File: config.mk
export PLATFORM = asap7
export DESIGN_NAME = poly_beeper
export DESIGN_NICKNAME = d
export VERILOG_FILES = /design/src/rtl/poly_beeper.sv
export SDC_FILE = /design/constraint.sdc
export NUM_CORES = 1
export LEC_CHECK = 0
export ABC_AREA = 1
export ABC_CLOCK_PERIOD_IN_PS = 620
export BUFFER_PORTS_ARGS = -buffer_cell BUFx3_ASAP7_75t_R
export CAP_MARGIN = 10
export CELL_PAD_IN_SITES_DETAIL_PLACEMENT = 1
export CELL_PAD_IN_SITES_GLOBAL_PLACEMENT = 1
export CORE_UTILIZATION = 43
export CORNER = WC
export DETAILED_ROUTE_END_ITERATION = 6
export PLACE_DENSITY = 0.87
export SETUP_SLACK_MARGIN = 40.0
export SLEW_MARGIN = 25
export SYNTH_ARGS = -nofsm -noshare
export SYNTH_HDL_FRONTEND = slang
export SYNTH_SLANG_ARGS = --single-unit
File: constraint.sdc
# times in ps, capacitances in fF
create_clock -name clk_in -period 620 [get_ports clk_in]
set_clock_uncertainty 5 [all_clocks]
set_input_delay 155 -clock clk_in [delete_from_list [all_inputs] [get_ports clk_in]]
set_output_delay 155 -clock clk_in [all_outputs]
set_load 2 [all_outputs]
File: src/rtl/poly_beeper.sv
// Polyphonic square-wave beeper: per-channel tone counters with glitch-free
// period updates, mixed to one output bit by a first-order sigma-delta stage.
module poly_beeper #(
  parameter int WIDTH    = 16,
  parameter int CHANNELS = 4
) (
  input  logic                             clk_in,
  input  logic                             rst_n_in,
  input  logic                             mode,
  input  logic [CHANNELS*WIDTH-1:0]        manual_cycle,
  input  logic [CHANNELS*WIDTH-1:0]        auto_cycle,
  input  logic [CHANNELS-1:0]              chan_en,
  output logic                             beeper,
  output logic [CHANNELS-1:0]              ch_level,
  output logic [$clog2(CHANNELS+1)-1:0]    active_cnt
);

  localparam int SW = $clog2(CHANNELS + 1);
  localparam int AW = $clog2(2 * CHANNELS);

  logic                             mode_q;
  logic [CHANNELS-1:0][WIDTH-1:0]   cur_p_q, cur_p_d;
  logic [CHANNELS-1:0][WIDTH-1:0]   cnt_q, cnt_d;
  logic [CHANNELS-1:0][WIDTH-1:0]   sel_p;
  logic [AW-1:0]                    acc_q, acc_d;
  logic                             beeper_q, beeper_d;
  logic [SW-1:0]                    active_q, active_d;
  logic [CHANNELS-1:0]              level;
  logic [SW-1:0]                    sum;
  logic [AW:0]                      t;
  logic                             mode_change;

  assign mode_change = (mode != mode_q);

  always_comb begin
    sel_p = '0;
    for (int k = 0; k < CHANNELS; k++) begin
      sel_p[k] = mode ? auto_cycle[k*WIDTH +: WIDTH] : manual_cycle[k*WIDTH +: WIDTH];
    end
  end

  // New periods are only accepted while idle or on the wrap edge, so a tone
  // never gets a truncated or stretched cycle.
  always_comb begin
    cur_p_d  = cur_p_q;
    cnt_d    = cnt_q;
    level    = '0;
    sum      = '0;
    active_d = '0;
    for (int k = 0; k < CHANNELS; k++) begin
      level[k] = (cur_p_q[k] != '0) && (cnt_q[k] < (cur_p_q[k] >> 1));
      sum      = sum + SW'(level[k]);
      active_d = active_d + SW'(cur_p_q[k] != '0);
      if (mode_change || !chan_en[k]) begin
        cnt_d[k]   = '0;
        cur_p_d[k] = '0;
      end else if (cur_p_q[k] == '0) begin
        cnt_d[k]   = '0;
        cur_p_d[k] = sel_p[k];
      end else if (cnt_q[k] == cur_p_q[k] - WIDTH'(1)) begin
        cnt_d[k]   = '0;
        cur_p_d[k] = sel_p[k];
      end else begin
        cnt_d[k]   = cnt_q[k] + WIDTH'(1);
      end
    end
  end

  // acc stays below CHANNELS, so acc + sum never exceeds 2*CHANNELS-1.
  always_comb begin
    t = {1'b0, acc_q} + (AW+1)'(sum);
    if (t >= (AW+1)'(CHANNELS)) begin
      beeper_d = 1'b1;
      acc_d    = AW'(t - (AW+1)'(CHANNELS));
    end else begin
      beeper_d = 1'b0;
      acc_d    = AW'(t);
    end
    if (mode_change) begin
      acc_d = '0;
    end
  end

  always_ff @(posedge clk_in) begin
    if (!rst_n_in) begin
      mode_q   <= mode;
      cur_p_q  <= '0;
      cnt_q    <= '0;
      acc_q    <= '0;
      beeper_q <= 1'b0;
      active_q <= '0;
    end else begin
      mode_q   <= mode;
      cur_p_q  <= cur_p_d;
      cnt_q    <= cnt_d;
      acc_q    <= acc_d;
      beeper_q <= beeper_d;
      active_q <= active_d;
    end
  end

  assign beeper     = beeper_q;
  assign ch_level   = level;
  assign active_cnt = active_q;

endmodule
# ---- Yosys cells after proc, flatten, opt, wreduce, memory -nomap -nowiden
# Index checks and enable logic that the tools add are counted.
dict set report totals {
  ff_bits 136
  out_inout_bits 8
}
dict set report op_classes {
  addsub 16
  n_lt_le_gt_ge 5
  n_eq_ne 5
  mux 14
  n_bitwise 1
  reduce_logical 33
}
# operator count
set op_table {}
lappend op_table {{$mux 16} 12}
lappend op_table {{$add 16x1->16 const B} 4}
lappend op_table {{$eq 16x16->1} 4}
lappend op_table {{$logic_not 16->1} 4}
lappend op_table {{$lt 16x15->1} 4}
lappend op_table {{$reduce_bool 16->1} 4}
lappend op_table {{$sub 16x1->16 const B} 4}
lappend op_table {{$reduce_or 4->1} 4}
lappend op_table {{$reduce_or 2->1} 5}
lappend op_table {{$reduce_bool 2->1} 4}
lappend op_table {{$add 2x1->3} 2}
lappend op_table {{$add 3x1->3} 2}
lappend op_table {{$add 1x1->2} 2}
lappend op_table {{$add 3x3->4} 1}
lappend op_table {{$ge 4x3->1 const B} 1}
lappend op_table {{$logic_and 1x1->1} 4}
lappend op_table {{$logic_not 1->1} 4}
lappend op_table {{$logic_or 1x1->1} 4}
lappend op_table {{$mux 3} 1}
lappend op_table {{$sub 3x3->3 const B} 1}
lappend op_table {{$mux 1} 1}
lappend op_table {{$ne 1x1->1} 1}
lappend op_table {{$not 1->1} 1}

# ---- Depth between registers and ports, before layout
# Gate-level depths: netlist of the first run.
dict set report depth {
  word_depth 8
  mapped_depth 17
  ltp_nobuf 17
}

# ---- Worst setup path after synthesis of the first run
# Ideal clock, no wire load.
dict set report synth_path {
  kind {flip-flop to flip-flop}
  from {register cur_p_q[2] (netlist bit)}
  to {register active_q[1] (netlist: active_cnt[1])}
  setup_time_ps 29.9
  arrival_ps 663.3
  required_time_ps 585.1
  setup_slack_ps -78.3
  path_stages_with_launch 16
  n_path_buf 2
  period_less_slack_ps 698.3
  cell_sequence {DFFHQNx1 NAND3x2 NOR2x2 NAND3x2 NOR2x2 NAND3x1 NOR2x1 AND3x1 BUFx6f BUFx2 INVx1 FAx1 INVx1 NAND2x1 OAI21x1 AOI21x1}
}
dict set report synth_via {
  elab_chain_cells 4
}
# item line
set synth_lines {}
lappend synth_lines {{from (decl)} 22} ;# logic [CHANNELS-1:0][WIDTH-1:0] cur_p_q, cur_p_d;
lappend synth_lines {{from (signal assigned)} 94} ;# cur_p_q <= cur_p_d;
lappend synth_lines {{$reduce_bool 16->1} 53} ;# active_d = active_d + SW'(cur_p_q[k] != '0);
lappend synth_lines {{$add 1x1->2} 53}
lappend synth_lines {{$add 2x1->3} 53}
lappend synth_lines {{$add 3x1->3} 53}
lappend synth_lines {{to (signal assigned)} 98} ;# active_q <= active_d;
lappend synth_lines {{to (decl)} 27} ;# logic [SW-1:0] active_q, active_d;
# No other way between the ends.
# A chain may end at the register's enable or synchronous reset.

# ---- Worst setup path in the final report of the first run
dict set report layout_path {
  from {register cur_p_q[17] (netlist bit)}
  to {output port ch_level[1]}
}
dict set report layout_via {
  elab_chain_cells 2
  word_cells_on_any_way 3
  classes_between {1 x order compare; 2 x reduce/logical}
}
# item line
set layout_lines {}
lappend layout_lines {{$lt 16x15->1 or $reduce_bool 16->1 (tied branches)} 51} ;# level[k] = (cur_p_q[k] != '0) && (cnt_q[k] < (cur_p_q[k] >> 1));
lappend layout_lines {{$logic_and 1x1->1 (*)} 51}
lappend layout_lines {{to (decl)} 14} ;# output logic [CHANNELS-1:0] ch_level,
# Mark *: on every way between the ends. The rest lies on a longest branch, timed or not.

==> summary.md, run 1 <==
| Metric | Value |
|---|---|
| Setup CP Type | `register to primary output` |
| Failing checks | `negative setup slack` |
| Final WS setup | `-105.2 ps` |
| Distinct cells, synth | `42` |
| R2r setup slk | `-67 ps` |
| Mapped cell area | `around 170 um^2` |
| Post-route ant nets | `0` |
| Core Footprint | `between 300 and 400 um^2` |
| Fill cells | `2667` |
| Final setup fails | `101` |
| Die Wd | `21.67 um` |
| CTS tree | `done` |
| R2R Path Start | `cur_p_q[17]$_SDFFE_PP0P_` |
| Initial drt markers | `195` |
| Vias | `roughly 13000` |
| Commonest non-fill, non-tap cells in the layout | `BUFx3, INVx1, NOR2x1` |
| Relative slew margins | `between 30 and 40%` |
| Critical Path RT | `around 460 ps` |
| # port buffers | `roughly 140` |
| Max-cap viol count | `0` |
| CTS buffer count | `17` |
| Most common cell after layout, fill and taps aside | `BUFx3` |
| Syn. warnings | `1` |
| Area after DPL | `192.3 um^2` |
| DR WL/cell | `roughly 2.3 um` |
| Hold path depth | `2` |
| I/O Pins | `143` |
| Vias in the first global route | `13068` |
| Fin. max-slew vios | `0` |
| Synthesized net count | `between 1500 and 2000` |
| Place WS | `-40.20 ps` |
| Initial Util | `43.66%` |
| CTS Buffer Depth | `2` |
| Crit path DAT | `between 500 and 600 ps` |
| Share of cells above drive strength 1 | `between 40% and 50%` |
| FF+latch count, synth | `~140` |
| Worst hold path type | `primary input to register` |
| Startpoint types | `register` |
| Inserted Diodes | `0` |
| Peak Freq | `1379 MHz` |
| Hold path start | `rst_n_in` |
| Clock latency on the worst-skew pair | `between 100 and 150 ps` |
| Largest net degree at the start of global routing | `between 60 and 70` |
| Layout area overhead | `28.55%` |
| WL M3 | `about 2400 um` |
| Final hold vios | `0` |
| Worst reg2reg path depth | `17` |
| Setup crit end kind | `primary output` |
| Crit path time final | `just over 700 ps` |
| Cells after synthesis | `between 1000 and 1500` |
| FP Rows | `72` |
| Via-to-Cell Ratio | `6.781` |
| Dominant synthesized flop cell | `DFFHQNx1` |
| Global placement routability congestion | `roughly 0.58` |
| Die area | `469.5 um^2` |
| Worst-Margin Slew | `a little under 200 ps` |
| Share of the yosys chip area belonging to registers | `about a quarter` |
| Status | `finished, violations left` |
| Clock slew at reported path FFs | `~25 ps` |
| Post-DP HPWL | `approximately 2800 um` |
| Nets | `1859` |
| H-tree depth | `4` |
| Avg Cell Area, Syn | `0.1199 um^2` |
| Final period util | `117.0%` |
| CTS Hold Bufs | `0` |
| # clock sinks | `136` |
| Post-Route WL | `about 4300 um` |
| RSZ-0062 raised after global routing | `yes` |
| GRT Residual Overflow | `0` |
| Pre-antenna DRT Iters | `4` |
| Global Route Usage Sum | `about a tenth` |
| Worst Hold End | `beeper$_SDFF_PN0_` |
| Fin area | `around 210 um^2` |
| Reg-to-reg endpoint | `acc_q[1]$_SDFF_PP0_` |
| Asr flop ratio synth | `0%` |
| M4 WL post-DR | `approximately 280 um` |
| Worst-path fanout max | `2` |
| DRC | `0` |
| Clock Tree Root | `BUFx4` |
| Die height | `between 20 and 25 um` |
| Wire length on M2 | `1534 um` |
| First-pass GRT wire length | `~6400 um` |
[flip-flops by register name (all words and copies together), names as in the netlist]
register / flops
cnt_q: 64
beeper: 1
active_cnt: 3
mode_q: 1
cur_p_q: 64
acc_q: 3
[synthesized netlist by cell type (4+ instances only)]
cell type	number	area, um^2
NAND3x1	28	4.491
OA21x2	10	1.021
AO22x1	9	1.181
NAND2x2	8	1.166
AO21x1	75	6.561
MAJx2	13	1.706
INVx1	174	7.611
BUFx2	44	3.208
NAND3x2	6	1.750
OAI21x1	110	12.83
NOR2x2	25	3.645
NAND2x1	122	10.67
BUFx3	11	0.9623
AND2x2	128	11.20
NOR3x1	30	4.811
XOR2x2	109	17.48
XNOR2x2	16	2.566
NOR2x1	161	14.08
OR3x1	15	1.312
AOI21x1	69	8.048
AND3x1	46	4.024
DFFHQNx1	136	39.66
AOI22x1	6	0.8748
FAx1	4	0.8165
[timing repair]
action | in CTS | in global routing
pin swaps | 89 | 37
setup buffers | 49 | 15
cloned | 15 | 2
endpoints found under the setup margin | 128 | 139
resized for setup | 141 | 34
[worst max path at each step]
stage | from | to | slack (ps) | cells past startpoint
6_report | cur_p_q[17]$_SDFFE_PP0P_ | ch_level[1] | -105 | 12
5_1_grt | cur_p_q[17]$_SDFFE_PP0P_ | ch_level[1] | -133 | 12
4_1_cts | cur_p_q[17]$_SDFFE_PP0P_ | ch_level[1] | -98 | 12
3_5_place_dp | cur_p_q[17]$_SDFFE_PP0P_ | acc_q[1]$_SDFF_PP0_ | -40 | 16
3_3_place_gp | cur_p_q[17]$_SDFFE_PP0P_ | acc_q[1]$_SDFF_PP0_ | -22 | 16
2_1_floorplan | cur_p_q[17]$_SDFFE_PP0P_ | acc_q[1]$_SDFF_PP0_ | -44 | 16
[critical path: stages (launching register included)]
cell and delay (ps):
DFFHQNx1 85, INVx1 25, NAND2x1 15, MAJx2 42, MAJx2 41, AO21x1 37
NAND2x1 17, AO22x1 35, AO21x1 34, OAI21x1 20, AOI21x1 24, BUFx3 34
BUFx6f 25
[layout make-up]
type                    instances  area [um^2]  share of cell area [%]
multi-input cells            1014        120.1                   56.15
flip-flops and latches        136        39.66                   18.55
repair buffers                375        35.33                   16.52
inverters                     176        7.990                   3.736
clock buffers                  28        6.284                   2.939
well taps                     144        4.199                   1.964
clock inverters                 4       0.3208                  0.1500
[per-layer routing]
metal  GRT usage, %  vias to the layer above  share of wire, %
M2            21.66                     7050                36
M3            24.02                      533                55
M7                0                        -                 0
M4            2.640                       95               6.6
M1                -                     5049                 -
M6                0                        0                 0
M5            1.758                        0               2.2
[metrics by stage]
stage	utilization (%)	std cells	setup TNS [ps]	hold slack [ps]
after global routing	56.12	1877	-5639	48.76
after detailed placement	50.45	1764	-441.8	86.23
after global placement	50.45	1764	-43.48	84.43
after CTS	55.17	1860	-837.7	54.43
final	56.12	1877	-3140	55.95
after floorplan	-	1387	-536.4	82.31
[cell families (layout without fill, tap and decap cells)]
kind of cell,count (synthesis),after routing,share of synthesized area (%)
fa+ha+maj,17,17,1.516
flops,136,136,23.84
xor+xnor,125,125,12.05
buf+inv,237,583,7.713
simple gates,580,580,35.38
compound gates,292,292,19.50
Power of run 1 is not shown: default switching activity piles up to over one toggle a cycle in this logic, so the estimate is an artifact.
==> run 2, diff against run 1 <==
ABC_CLOCK_PERIOD_IN_PS = 730   (was 620)
CORE_UTILIZATION = 47   (was 43)
PLACE_DENSITY = 0.9   (was 0.87)
clock period = 730 ps   (was 620 ps; I/O delays follow)
==> run 2 against run 1 <==
Against the previous run:
- the run now ends clean
- sequential share of layout area rose by 2.3 points
- worst hold slack improved by 26 ps
- utilization decreased by 1.6 points
- register-to-register slack better by 110 ps
- count of clock-buffer cells in the layout down 3
- die area decreased by 7.7%
- wire length is 24% lower
- critical path depth is 1 lower
- cell count shrank 8.6%
- first-iteration DRC count fell by 19%
- global-route usage is 1.1 points lower
- via count decreased by 11%
- critical path type unchanged
- critical endpoint unchanged
- largest cell class unchanged
==> summary.md, run 2 (same netlist as run 1, synthesis figures left out) <==
| Metric | Value |
|---|---|
| Place WS | `approximately 25 ps` |
| Largest net degree at the start of global routing | `66` |
| Crit path time final | `just over 700 ps` |
| Final WS setup | `approximately 22 ps` |
| Vias in the first global route | `~12000` |
| Hold path depth | `3` |
| Setup TNS | `0 ps` |
| Via-to-Cell Ratio | `between 6 and 7` |
| H-tree depth | `4` |
| Final setup fails | `0` |
| Worst-Margin Slew | `approximately 200 ps` |
| CTS buffer count | `17` |
| Post-DP HPWL | `about 2500 um` |
| CP cell instances | `INVx1 -> NAND2x1 -> MAJx2 -> MAJx2 -> AO21x1 -> NAND2x1 -> AO22x1 -> AO21x1 -> OAI21x1 -> AOI21x1 -> BUFx3` |
| Worst path slowest cell | `DFFHQNx1` |
| Status | `finished, final reports clean` |
| Dpl cells | `around 1600` |
| CTS tree | `done` |
| First-pass GRT wire length | `around 5400 um` |
| Global Route Usage Sum | `9.347%` |
| RSZ-0062 raised after global routing | `yes` |
| Die height | `20.81 um` |
| Worst reg2reg path depth | `18` |
| GRT Residual Overflow | `0` |
| Post-route ant nets | `0` |
| Nets | `~1700` |
| Layout Utilization | `a little over half` |
| Core Footprint | `349.1 um^2` |
| Initial drt markers | `around 160` |
| CTS Buffer Depth | `2` |
| Commonest non-fill, non-tap cells in the layout | `INVx1, NOR2x1, BUFx3` |
| Inserted Diodes | `0` |
| R2r setup slk | `40 ps` |
| Peak Freq | `1413 MHz` |
| DRC | `0` |
| I/O Pins | `143` |
| Relative slew margins | `around 36%` |
| Final period util | `just under 100%` |
| Worst-path fanout max | `2` |
| Post-Layout Cell Count | `approximately 1700` |
| Worst hold path type | `primary input to register` |
| Setup crit end kind | `primary output` |
| Clock Tree Root | `BUFx4` |
| Die Wd | `~21 um` |
| Startpoint types | `register` |
| Setup CP Type | `register to primary output` |
| # clock sinks | `136` |
| Share of cells above drive strength 1 | `37.58%` |
| Clock slew at reported path FFs | `between 20 and 25 ps` |
| Fin. max-slew vios | `0` |
| Reg-to-reg endpoint | `acc_q[1]$_SDFF_PP0_` |
| Crit path DAT | `~520 ps` |
| Hold path start | `rst_n_in` |
| Global placement routability congestion | `~0.54` |
| # port buffers | `approximately 140` |
| Top flop regs | `cnt_q x64, cur_p_q x64` |
| Worst Hold End | `active_cnt[1]$_SDFF_PN0_` |
| FP Rows | `slightly below 70` |
| CTS Hold Bufs | `0` |
| R2R Path Start | `cur_p_q[17]$_SDFFE_PP0P_` |
| Initial Util | `a little under half` |
| Vias | `between 10000 and 15000` |
| Final hold vios | `0` |
| Most common cell after layout, fill and taps aside | `INVx1` |
| Max-cap viol count | `0` |
| Critical Path RT | `approximately 540 ps` |
| Pre-antenna DRT Iters | `5` |
| Clock latency on the worst-skew pair | `126 ps` |
| DR WL/cell | `~1.9 um` |
| Post-Route WL | `around 3300 um` |
| Die area | `433.2 um^2` |
| Max incr delay on CP | `82 ps` |
| Layout area overhead | `14.45%` |
==> run 2: cell types whose count changed in the layout (fill, tap and decap cells not counted), sizes merged <==
cell	delta
BUF	-157
INV	+2
==> run 2: cell type report <==
class / count / area (um^2)
well taps: 138 / 4.024
flip-flops and latches: 136 / 39.69
fillers: 2479 / 158.7
inverters: 176 / 7.888
repair buffers: 221 / 18.97
multi-input cells: 1014 / 114.3
clock buffers: 25 / 4.928
clock inverters: 6 / 0.5832
==> run 2: metal layers <==
layer	vias up	routed length (um)	global-route usage, %
M2	6170	1247	19.69
M7	-	0	0
M4	95	193	2.257
M6	0	0	0
M3	364	1742	20.81
M5	0	93	2.203
M1	4754	-	-
==> run 2: repair_timing <==
action,CTS,global route
pin swaps,10,21
gates resized for setup,9,10
endpoints found under the setup margin,6,45
setup buffers,22,26
==> run 2: per-stage QoR <==
stage | hold WS [ps] | instance area, um^2
after floorplan | 82.31 | 166.4
after global placement | 84.26 | 180.2
after detailed placement | 85.98 | 180.2
after CTS | 78.51 | 187.6
after global routing | 76.58 | 190.4
final | 82.39 | 190.4
==> run 2: how the worst max path moves through the flow <==
stage	from	endpoint	slack, ps	cells past startpoint
2_1_floorplan	cur_p_q[1]$_SDFFE_PP0P_	active_cnt[1]$_SDFF_PN0_	49	15
3_3_place_gp	cur_p_q[49]$_SDFFE_PP0P_	active_cnt[1]$_SDFF_PN0_	46	14
3_5_place_dp	cur_p_q[49]$_SDFFE_PP0P_	active_cnt[1]$_SDFF_PN0_	25	14
4_1_cts	cur_p_q[17]$_SDFFE_PP0P_	ch_level[1]	16	11
5_1_grt	cur_p_q[17]$_SDFFE_PP0P_	ch_level[1]	-10	11
6_report	cur_p_q[17]$_SDFFE_PP0P_	ch_level[1]	22	11
==> run 2: critical path: cells and delay by family (launching register included) <==
family | cells | cell delay, ps
buffers and inverters | 2 | 56
adders and majority gates | 2 | 78
and+or+nand+nor | 2 | 32
AOI/OAI and AO/OA | 5 | 147
DFF | 1 | 82
Power of run 2 is left out for the same reason.
==> run 3, diff against run 2 <==
--- a/config.mk
+++ b/config.mk
@@ -13,6 +13,6 @@
 export CELL_PAD_IN_SITES_GLOBAL_PLACEMENT = 1
-export CORE_UTILIZATION = 47
+export CORE_UTILIZATION = 35
 export CORNER = WC
 export DETAILED_ROUTE_END_ITERATION = 6
-export PLACE_DENSITY = 0.9
+export PLACE_DENSITY = 0.72
 export SETUP_SLACK_MARGIN = 40.0
==> constraint.sdc (replaced) <==
# times in ps, capacitances in fF
create_clock -name clk_in -period 730 [get_ports clk_in]
set_clock_uncertainty 5 [all_clocks]
set_input_delay 109.5 -clock clk_in [delete_from_list [all_inputs] [get_ports clk_in]]
set_output_delay 109.5 -clock clk_in [all_outputs]
set_load 2 [all_outputs]
==> run 3 against run 2 <==
Against the previous run:
- fmax increased by 5.6%
- flip-flop and latch count unchanged
- count of clock-buffer cells in the layout decreased by 2
- worst setup slack improved by 38 ps
- utilization decreased by 14 points
- critical path type unchanged
- critical endpoint unchanged
- largest cell class unchanged
==> summary.md, run 3 (same netlist as run 1, synthesis figures left out) <==
| Metric | Value |
|---|---|
| Layout area overhead | `15.08%` |
| Final hold vios | `0` |
| Setup TNS | `0 ps` |
| Relative slew margins | `approximately a third` |
| Worst-Margin Slew | `216.0 ps` |
| # port buffers | `142` |
| RSZ-0062 raised after global routing | `yes` |
| # clock sinks | `136` |
| Post-Route WL | `3276 um` |
| H-tree depth | `4` |
| CTS tree | `done` |
| Hold path depth | `3` |
| Initial Util | `a little over a third` |
| Global placement routability congestion | `around 0.55` |
| Reg-to-reg endpoint | `active_cnt[1]$_SDFF_PN0_` |
| Setup crit end kind | `primary output` |
| Via-to-Cell Ratio | `6.513` |
| Hold path start | `rst_n_in` |
| Core Footprint | `around 470 um^2` |
| First-pass GRT wire length | `roughly 5400 um` |
| FP Rows | `80` |
| Worst reg2reg path depth | `14` |
| Max-cap viol count | `0` |
| Die height | `23.80 um` |
| Nets | `about 1700` |
| M4 WL post-DR | `around 190 um` |
| CTS Buffer Depth | `2` |
| Die area | `566.5 um^2` |
| I/O Pins | `143` |
| Largest net degree at the start of global routing | `47` |
| R2r setup slk | `roughly 62 ps` |
| Clock latency on the worst-skew pair | `between 100 and 150 ps` |
| GRT Residual Overflow | `0` |
| R2R Path Start | `cur_p_q[49]$_SDFFE_PP0P_` |
| Max Used Layer | `M5` |
| WL M3 | `1564 um` |
| Most common cell after layout, fill and taps aside | `INVx1` |
| Critical Path RT | `slightly above 600 ps` |
| Wire length on M2 | `roughly 1400 um` |
| Startpoint types | `register` |
| Fill cells | `~3000` |
| Clock Tree Root | `BUFx8` |
| Vias | `11196` |
| CTS buffer count | `17` |
| Post-DP HPWL | `2679 um` |
| Top flop regs | `cnt_q x64, cur_p_q x64` |
| Commonest non-fill, non-tap cells in the layout | `INVx1, NOR2x1, BUFx3` |
| Crit path DAT | `556 ps` |
| Initial drt markers | `roughly 170` |
| Final period util | `approximately 92%` |
| Die Wd | `about 24 um` |
| Setup CP Type | `register to primary output` |
| Inserted Diodes | `0` |
| Global Route Usage Sum | `between 7 and 8%` |
| DR WL/cell | `~1.9 um` |
| Worst hold path type | `primary input to register` |
| Pre-antenna DRT Iters | `3` |
| Fin. max-slew vios | `0` |
| Vias in the first global route | `11466` |
| Share of cells above drive strength 1 | `between 30% and 40%` |
| Crit path time final | `between 600 and 700 ps` |
| DRC | `0` |
| Peak Freq | `~1500 MHz` |
| Worst-path fanout max | `2` |
| Clock slew at reported path FFs | `18 ps` |
| Final setup fails | `0` |
| Worst Hold End | `active_cnt[1]$_SDFF_PN0_` |
| Status | `finished, final reports clean` |
| Post-route ant nets | `0` |
[run 3: worst max-delay path, stage by stage (launching register included)]
cell,delay (ps)
DFFHQNx1,82
INVx1,23
NAND2x1,19
MAJx2,46
MAJx2,39
AO21x1,36
NAND2x1,16
AO22x1,35
AO21x1,31
OAI21x1,20
AOI21x1,31
BUFx2,35
BUFx3,29
[run 3: how the worst max path moves through the flow]
stage,from,endpoint,slack (ps)
after floorplan,cur_p_q[1]$_SDFFE_PP0P_,active_cnt[1]$_SDFF_PN0_,49
after global placement,cur_p_q[17]$_SDFFE_PP0P_,acc_q[1]$_SDFF_PP0_,52
after detailed placement,cur_p_q[18]$_SDFFE_PP0P_,active_cnt[1]$_SDFF_PN0_,32
after CTS,cur_p_q[17]$_SDFFE_PP0P_,acc_q[1]$_SDFF_PP0_,41
after global routing,cur_p_q[17]$_SDFFE_PP0P_,acc_q[1]$_SDFF_PP0_,31
final,cur_p_q[17]$_SDFFE_PP0P_,ch_level[1],60
[run 3: area by class of cell]
cell class | instances | area [um^2] | share of cell area (%)
tap | 160 | 4.666 | 2.437
clock buffer | 23 | 6.692 | 3.496
inverter | 176 | 7.771 | 4.059
multi-input combinational | 1014 | 114.1 | 59.61
timing repair buffer | 202 | 17.86 | 9.329
sequential | 136 | 39.66 | 20.71
clock inverter | 8 | 0.6707 | 0.3503
[run 3: routing by layer]
layer | global-route usage, % | up-vias
M6 | 0 | 0
M3 | 14.47 | 334
M2 | 16.76 | 6057
M4 | 2.207 | 88
M1 | - | 4717
M5 | 1.654 | 0
M7 | 0 | -
[run 3: repair_timing]
action,4_1_cts,5_1_grt
endpoints found under the hold margin,0,0
resized for setup,1,2
setup buffers,1,20
pin swaps,1,11
hold buffers,0,0
endpoints found under the setup margin,3,14
gates cloned,0,0
[run 3: per-stage QoR]
step                      util (%)  hold WS (ps)  setup WS, ps  area, um^2  std cells
after floorplan                  -         82.31         48.50       166.4       1387
after detailed placement     38.67         85.25         32.15       181.8       1665
after CTS                    40.28         21.39         40.56       189.3       1697
after global routing         40.73         19.03         31.11       191.5       1719
after global placement       38.51         84.30         51.61       181.0       1661
final                        40.73         24.20         59.89       191.5       1719
Power of run 3 is left out for the same reason.
